==> src/rtl/cpu_ex_mem_reg.sv <==
// cpu_ex_mem_reg: EX -> MEM pipeline register for the CPU.
// Registers the ALU result and instruction metadata, owns the architectural
// flag register (OF, CF, ZF, NF), resolves conditional branches against the
// committed flags, squashes the single wrong-path instruction after a taken
// branch, and honours downstream stall and external flush.
// Optional feature: define CPU_EX_PERF_CNT_EN to add the perf_retired and
// perf_br_taken event counters and their output ports.
module cpu_ex_mem_reg #(
    parameter int DATA_W = 32,
    parameter int RD_W   = 5
) (
    input  logic              clk,
    input  logic              rst_n,
    input  logic              ex_valid,
    output logic              ex_ready,
    input  logic [7:0]        ex_op,
    input  logic [RD_W-1:0]   ex_rd,
    input  logic [DATA_W-1:0] ex_store_data,
    input  logic [DATA_W-1:0] alu_out,
    input  logic              alu_of,
    input  logic              alu_cf,
    input  logic              alu_zf,
    input  logic              alu_nf,
    input  logic              alu_of_en,
    input  logic              alu_cf_en,
    input  logic              alu_zf_en,
    input  logic              alu_nf_en,
    input  logic              mem_stall,
    input  logic              flush,
    output logic              mem_valid,
    output logic [7:0]        mem_op,
    output logic [RD_W-1:0]   mem_rd,
    output logic [DATA_W-1:0] mem_result,
    output logic [DATA_W-1:0] mem_store_data,
    output logic              flag_of,
    output logic              flag_cf,
    output logic              flag_zf,
    output logic              flag_nf,
    output logic              br_taken,
    output logic [DATA_W-1:0] br_target
`ifdef CPU_EX_PERF_CNT_EN
    ,
    output logic [31:0]       perf_retired,
    output logic [31:0]       perf_br_taken
`endif
);

    // Branch / jump opcodes (ALU opcode encoding)
    localparam logic [7:0] OP_BNEQ = 8'h33;
    localparam logic [7:0] OP_BLTZ = 8'h35;
    localparam logic [7:0] OP_BGTZ = 8'h37;
    localparam logic [7:0] OP_BLEZ = 8'h39;
    localparam logic [7:0] OP_BGEZ = 8'h3B;
    localparam logic [7:0] OP_JMP  = 8'h3D;
    localparam logic [7:0] OP_JMPI = 8'h3F;

    // State registers
    logic              mem_valid_r;
    logic [7:0]        mem_op_r;
    logic [RD_W-1:0]   mem_rd_r;
    logic [DATA_W-1:0] mem_result_r;
    logic [DATA_W-1:0] mem_store_data_r;
    logic              flag_of_r;
    logic              flag_cf_r;
    logic              flag_zf_r;
    logic              flag_nf_r;
    logic              br_taken_r;
    logic [DATA_W-1:0] br_target_r;
    logic              squash_r;

    // Next-state and control signals
    logic              advance_s;
    logic              xfer_s;
    logic              kill_s;
    logic              cond_s;
    logic              br_hit_s;
    logic              mem_valid_nxt_s;
    logic              squash_nxt_s;
    logic              flag_of_nxt_s;
    logic              flag_cf_nxt_s;
    logic              flag_zf_nxt_s;
    logic              flag_nf_nxt_s;
    logic [DATA_W-1:0] br_target_nxt_s;

    assign ex_ready = !mem_stall;

    // Classify the EX slot and resolve the branch condition on committed flags
    always_comb begin
        advance_s = !mem_stall && !flush;
        xfer_s    = ex_valid && advance_s && !squash_r;
        kill_s    = ex_valid && advance_s && squash_r;
        cond_s    = 1'b0;
        case (ex_op)
            OP_BNEQ: cond_s = !flag_zf_r;
            OP_BLTZ: cond_s = flag_nf_r;
            OP_BGTZ: cond_s = !flag_nf_r && !flag_zf_r;
            OP_BLEZ: cond_s = flag_nf_r || flag_zf_r;
            OP_BGEZ: cond_s = !flag_nf_r;
            OP_JMP:  cond_s = 1'b1;
            OP_JMPI: cond_s = 1'b1;
            default: cond_s = 1'b0;
        endcase
        br_hit_s = xfer_s && cond_s;
    end

    // Next-state for MEM valid, squash, flags and branch target
    always_comb begin
        mem_valid_nxt_s = mem_valid_r;
        squash_nxt_s    = squash_r;
        if (flush) begin
            mem_valid_nxt_s = 1'b0;
            squash_nxt_s    = 1'b0;
        end else if (mem_stall) begin
            mem_valid_nxt_s = mem_valid_r;
            squash_nxt_s    = squash_r;
        end else if (xfer_s) begin
            mem_valid_nxt_s = 1'b1;
            squash_nxt_s    = br_hit_s;
        end else if (kill_s) begin
            mem_valid_nxt_s = 1'b0;
            squash_nxt_s    = 1'b0;
        end else begin
            mem_valid_nxt_s = 1'b0;
            squash_nxt_s    = squash_r;
        end

        flag_of_nxt_s = (xfer_s && alu_of_en) ? alu_of : flag_of_r;
        flag_cf_nxt_s = (xfer_s && alu_cf_en) ? alu_cf : flag_cf_r;
        flag_zf_nxt_s = (xfer_s && alu_zf_en) ? alu_zf : flag_zf_r;
        flag_nf_nxt_s = (xfer_s && alu_nf_en) ? alu_nf : flag_nf_r;

        if (br_hit_s) begin
            br_target_nxt_s = alu_out;
        end else begin
            br_target_nxt_s = br_target_r;
        end
    end

    // Control and flag state; br_taken is a single-cycle pulse
    always_ff @(posedge clk or negedge rst_n) begin
        if (!rst_n) begin
            mem_valid_r <= 1'b0;
            squash_r    <= 1'b0;
            flag_of_r   <= 1'b0;
            flag_cf_r   <= 1'b0;
            flag_zf_r   <= 1'b0;
            flag_nf_r   <= 1'b0;
            br_taken_r  <= 1'b0;
            br_target_r <= {DATA_W{1'b0}};
        end else begin
            mem_valid_r <= mem_valid_nxt_s;
            squash_r    <= squash_nxt_s;
            flag_of_r   <= flag_of_nxt_s;
            flag_cf_r   <= flag_cf_nxt_s;
            flag_zf_r   <= flag_zf_nxt_s;
            flag_nf_r   <= flag_nf_nxt_s;
            br_taken_r  <= br_hit_s;
            br_target_r <= br_target_nxt_s;
        end
    end

    // MEM payload: loads only on a transfer, otherwise holds
    always_ff @(posedge clk or negedge rst_n) begin
        if (!rst_n) begin
            mem_op_r         <= 8'h00;
            mem_rd_r         <= {RD_W{1'b0}};
            mem_result_r     <= {DATA_W{1'b0}};
            mem_store_data_r <= {DATA_W{1'b0}};
        end else if (xfer_s) begin
            mem_op_r         <= ex_op;
            mem_rd_r         <= ex_rd;
            mem_result_r     <= alu_out;
            mem_store_data_r <= ex_store_data;
        end else begin
            mem_op_r         <= mem_op_r;
            mem_rd_r         <= mem_rd_r;
            mem_result_r     <= mem_result_r;
            mem_store_data_r <= mem_store_data_r;
        end
    end

    assign mem_valid      = mem_valid_r;
    assign mem_op         = mem_op_r;
    assign mem_rd         = mem_rd_r;
    assign mem_result     = mem_result_r;
    assign mem_store_data = mem_store_data_r;
    assign flag_of        = flag_of_r;
    assign flag_cf        = flag_cf_r;
    assign flag_zf        = flag_zf_r;
    assign flag_nf        = flag_nf_r;
    assign br_taken       = br_taken_r;
    assign br_target      = br_target_r;

`ifdef CPU_EX_PERF_CNT_EN
    logic [31:0] perf_retired_r;
    logic [31:0] perf_br_taken_r;

    // Event counters for retired transfers and taken branches (wrap mod 2^32)
    always_ff @(posedge clk or negedge rst_n) begin
        if (!rst_n) begin
            perf_retired_r  <= 32'd0;
            perf_br_taken_r <= 32'd0;
        end else begin
            perf_retired_r  <= xfer_s   ? (perf_retired_r + 32'd1)  : perf_retired_r;
            perf_br_taken_r <= br_hit_s ? (perf_br_taken_r + 32'd1) : perf_br_taken_r;
        end
    end

    assign perf_retired  = perf_retired_r;
    assign perf_br_taken = perf_br_taken_r;
`endif

endmodule

==> config.mk <==
export PLATFORM = ihp-sg13g2
export DESIGN_NAME = cpu_ex_mem_reg
export DESIGN_NICKNAME = d
export VERILOG_FILES = /design/src/rtl/cpu_ex_mem_reg.sv
export SDC_FILE = /design/constraint.sdc
export NUM_CORES = 1
export LEC_CHECK = 0
export BUFFER_PORTS_ARGS = -buffer_cell sg13g2_buf_2
export CAP_MARGIN = 20
export CORE_ASPECT_RATIO = 0.5
export CORE_UTILIZATION = 40
export CTS_CLUSTER_DIAMETER = 80
export CTS_CLUSTER_SIZE = 8
export DETAILED_ROUTE_END_ITERATION = 8
export GPL_TIMING_DRIVEN = 1
export HOLD_SLACK_MARGIN = 0.1
export PLACE_DENSITY = 0.8
export SETUP_SLACK_MARGIN = 0.15
export SYNTH_ARGS = -nofsm -noshare
export SYNTH_HDL_FRONTEND = slang
export SYNTH_SLANG_ARGS = --single-unit
==> constraint.sdc <==
create_clock -name clk -period 2.28 [get_ports clk]
set_input_delay 0.57 -clock clk [delete_from_list [all_inputs] [get_ports clk]]
set_output_delay 0.57 -clock clk [all_outputs]
set_load 0.03 [all_outputs]
Word-level counts from Yosys, hierarchy flattened
Index checks and enable logic that the tools add are counted.

cells by class
  reductions and logical operators = 19
  mux-type cells = 8
  eq/ne operators = 8

operator list
  cell                                                                     count
  8-bit by 6-bit equality test with 1-bit output, second input constant    7
  1-bit logical AND                                                        10
  1-bit 2-to-1 mux                                                         7
  1-bit case mux with 6 select lines                                       1
  1-bit zero test                                                          5
  3-bit nonzero test                                                       1
  2-bit by 1-bit inequality test with 1-bit output, second input constant  1
  2-bit AND reduction                                                      1
  2-bit OR reduction                                                       1
  1-bit logical OR                                                         1

storage, ports and cells
  bits of input ports = 90
  output and inout bits = 116
  word-level logic and storage cells = 47
  register bits after elaboration = 116

Depth between registers and ports, before layout
  depth after elaboration = 8
  mapped depth = 8
  gate-level depth less buffers = 5

Worst setup path after synthesis
No wires, ideal clock.

  kind = input to register
  from = in mem_stall
  to = reg br_target_r[10], in the netlist br_target[10]
  path buffers = 3
  stages on the path = 8
  arrival time = 1.301 ns
  library setup time = 0.119 ns
  slack = 0.859 ns
  required time = 2.161 ns
  cell sequence = inv_2 nand2_2 nor3_2 buf_2 nand3_1 buf_4 buf_8 mux2_1

between the ends
  longest elaborated chain between the ends = 5

RTL lines
  what                             line  text
  start: declaration               28    input logic mem_stall,
  1-bit zero test                  89    advance_s = !mem_stall && !flush;
  1-bit logical AND                89
  1-bit logical AND (2 in series)  90    xfer_s = ex_valid && advance_s && !squash_r;
  1-bit logical AND                103   br_hit_s = xfer_s && cond_s;
  end signal: assignment           149   br_target_r <= {DATA_W{1'b0}};
  end signal: assignment           158   br_target_r <= br_target_nxt_s;
  end: declaration                 68    logic [DATA_W-1:0] br_target_r;

No other way between the ends.
A chain may end at the register's enable or synchronous reset.

Worst setup path in the final report
  from = in mem_stall
  to = reg br_target_r[30], in the netlist br_target[30]

The elaborated chain is that of the path after synthesis.

==> results.rst <==
.. list-table::
   :header-rows: 1

   * - Metric
     - Value
   * - Result of the run
     - finished, violations left
   * - Violations in the final reports
     - fanout limit
   * - IO Pins
     - 206
   * - Final-report hold violation count
     - 0
   * - Netlist cell types
     - 17
   * - Smallest hold slack
     - 0.301 ns
   * - Main area contributors after synthesis
     - dfrbpq_1 70%, mux2_1 25%, buf_2 0.89%, buf_8 0.87%, nand2_1 0.54%
   * - Kind of critical path
     - in -> reg
   * - Full die area
     - 0.0321 mm^2
   * - Hold Path Sink
     - mem_valid
   * - Count of placed standard cells including taps
     - 493
   * - Capturing point of the worst reg2reg path
     - br_target[30]
   * - Synthesized area per cell
     - 30.6 um^2
   * - # hold bufs at CTS
     - 0
   * - Fill count
     - 930
   * - Setup fix buffers added after clock tree synthesis
     - 0
   * - Count of final max-slew check failures
     - 0
   * - Final instance count without filler cells
     - 554
   * - Placeable core region
     - 0.0197 mm^2
   * - Peak supply drop
     - 8.47 mV
   * - Die W
     - 236 um
   * - Max-fanout violation count
     - 1
   * - Synth Warn #
     - 1
   * - Most common cell after layout, fill and taps aside
     - buf_2
   * - TritonCTS clock tree
     - built
   * - Min-Delay Path Class
     - reg -> reg
   * - Portion of synthesized cell area occupied by the leading cell type
     - 70.1%
   * - Startpoint type of the worst setup path
     - input pin
   * - Via count
     - 3,179
   * - Final setup fails
     - 0
   * - Place WS
     - 0.431 ns
   * - P&R area growth vs syn
     - 43.8%
   * - CTS buffer count
     - 49
   * - Number of tapcells
     - 0
   * - First-pass GRT wire length
     - 27,500 um
   * - Required time reported for the critical path endpoint
     - 2.52 ns
   * - Hold Crit Start
     - mem_valid
   * - Remaining number of nets flagged by the antenna check after routing
     - 0
   * - Clock-pin slew of the registers on the worst-case setup and hold paths
     - 0.02 ns
   * - Worst-case register-to-register setup slack
     - 0.95 ns
   * - DRC violation count after routing
     - 0
   * - Post-synth design cell area
     - 0.00811 mm^2
   * - Vias per cell
     - 5.74
   * - Number of clock sinks
     - 116
   * - Peak clock frequency supported by timing
     - 674 MHz
   * - H-tree Lvls
     - 5
   * - Routed length per instance
     - 34.1 um
   * - Fin crit share
     - 65.0%
   * - Number of nets in the finished design
     - 634
   * - CTS-repair resized insts
     - 0
   * - Number of global-route vias before repair
     - 3,398
   * - Slew @ Worst Pin
     - 0.383 ns
   * - Sequential cell area fraction in the yosys report
     - 70.1%
   * - Post-synthesis cell count
     - 265
   * - Max Clock Skew
     - 0.00471 ns
   * - Port Buf Inserts
     - 205
   * - Buffer type at the clock tree root
     - buf_8
   * - Max Cap Viol
     - 0
   * - Cell Rows
     - 26
   * - Cell taking the most area after synthesis
     - dfrbpq_1
   * - Endpoint type of the worst setup path
     - register
   * - Vertical extent of the die
     - 136 um
   * - Number of synthesized register bits
     - 116
   * - Reg2Reg Depth
     - 6
   * - Diode count
     - 0
   * - Synth Net Count
     - 355
   * - Least setup slack across all paths after layout
     - 0.797 ns
   * - Number of search-and-repair iterations in the first detailed-routing pass
     - 4
   * - Detailed Place HPWL
     - 14,800 um
   * - Largest fanout of any net on the critical path
     - 7
   * - Insertion delay of the later-clocked pin in the worst-skew pair
     - 0.36 ns
   * - Antenna violations before repair
     - 0
   * - Overflow left after global routing
     - 0
   * - Global router's overall resource usage
     - 7.78%
   * - Starting utilization of the core area
     - 41.1%
   * - Cell depth of the worst min-delay path
     - 2
   * - Minimum period implied by the final worst setup slack
     - 1.48 ns
   * - Power density normalized to cell area
     - 597 mW/mm^2
   * - Routed wire length
     - 18,900 um
   * - Maximum number of pins on one net before global-route repair
     - 17
   * - Maximum number of buffers from clock root to sink
     - 3
   * - Setup repair after global routing missed its margin
     - false
   * - Arr. time, crit path
     - 1.72 ns
   * - Share of cells above drive strength 1
     - 47.1%
   * - Final weighted congestion of routability-driven global placement
     - 0.519
   * - Commonest cells after routing, fill and taps aside
     - 206 x buf_2, 116 x dfrbpq_1, 113 x mux2_1
   * - Drt first-iter violations
     - 198
   * - Final total negative setup slack
     - 0 ns
   * - Final total power
     - 6.96 mW
   * - Slew margin rel.
     - 84.7%
   * - Static Leak
     - 620 nW
   * - Startpoint of the lowest-slack register-to-register path
     - flag_nf
[cell type report]
class / count / area [um^2] / area share, %
clock inverters: 12 / 65.3 / 0.560
repair buffers: 241 / 2140 / 18.4
inverters: 2 / 12.7 / 0.109
clock buffers: 49 / 1500 / 12.9
multi-input cells: 134 / 2250 / 19.3
flip-flops and latches: 116 / 5680 / 48.7
[registers in the layout, summed over array words and instances (netlist names)]
name / count
mem_valid: 1
mem_result: 32
mem_op: 8
br_target: 32
flag_zf: 1
br_taken: 1
flag_nf: 1
mem_store_data: 32
mem_rd: 5
flag_cf: 1
flag_of: 1
squash_r: 1
[cell families (layout without fill, tap and decap cells)]
family | count (synthesis) | after routing | share of synthesized area [%]
buffers and inverters | 15 | 304 | 2.19
multiplexers | 113 | 113 | 25.3
AND/OR/NAND/NOR | 17 | 17 | 2.01
AO/OA/AOI/OAI | 4 | 4 | 0.447
flip-flops | 116 | 116 | 70.1
[power by group]
part	internal [mW]	switching (mW)
clock network	2.09	0.797
registers	3.12	0.105
logic	0.357	0.494
total	5.57	1.40
[per-stage QoR]
step,utilization [%],cell area (um^2)
after global placement,51.2,10100
after global routing,59.1,11700
final,59.1,11700
after CTS,59.1,11700
after detailed placement,51.2,10100
after floorplan,-,8110
[worst max path at each step]
stage,start,end,slack [ns],cells past startpoint
after floorplan,mem_stall,br_target[10],0.86,8
after global placement,mem_stall,br_target[10],0.51,7
after detailed placement,mem_stall,br_target[30],0.43,7
after CTS,mem_stall,br_target[30],0.79,7
after global routing,mem_stall,br_target[30],0.68,7
final,mem_stall,br_target[30],0.80,7
[routing by layer]
layer / vias up / track usage, % / wire (um)
Metal1: 1611 / - / -
Metal2: 1514 / 23.6 / 12600
Metal3: 54 / 9.22 / 5940
Metal4: 0 / 0.0987 / 382
Metal5: - / 0 / 0
[critical path: stages]
cell and delay, ns:
buf_2 0.06, inv_2 0.04, nand2_2 0.07, nor3_2 0.20
nand3_1 0.40, buf_1 0.22, mux2_1 0.16
[synthesized netlist by cell type]
master and n:
buf_4 1, inv_2 1, or3_1 1, dfrbpq_1 116
buf_2 8, nand2_1 6, nor2b_1 2, nor3_2 1
o21ai_1 4, buf_8 3, mux2_1 113, nand3b_1 2
buf_1 1, nand3_1 3, nor3_1 1, inv_1 1
nand2_2 1
(Power assumes the default switching activity.)
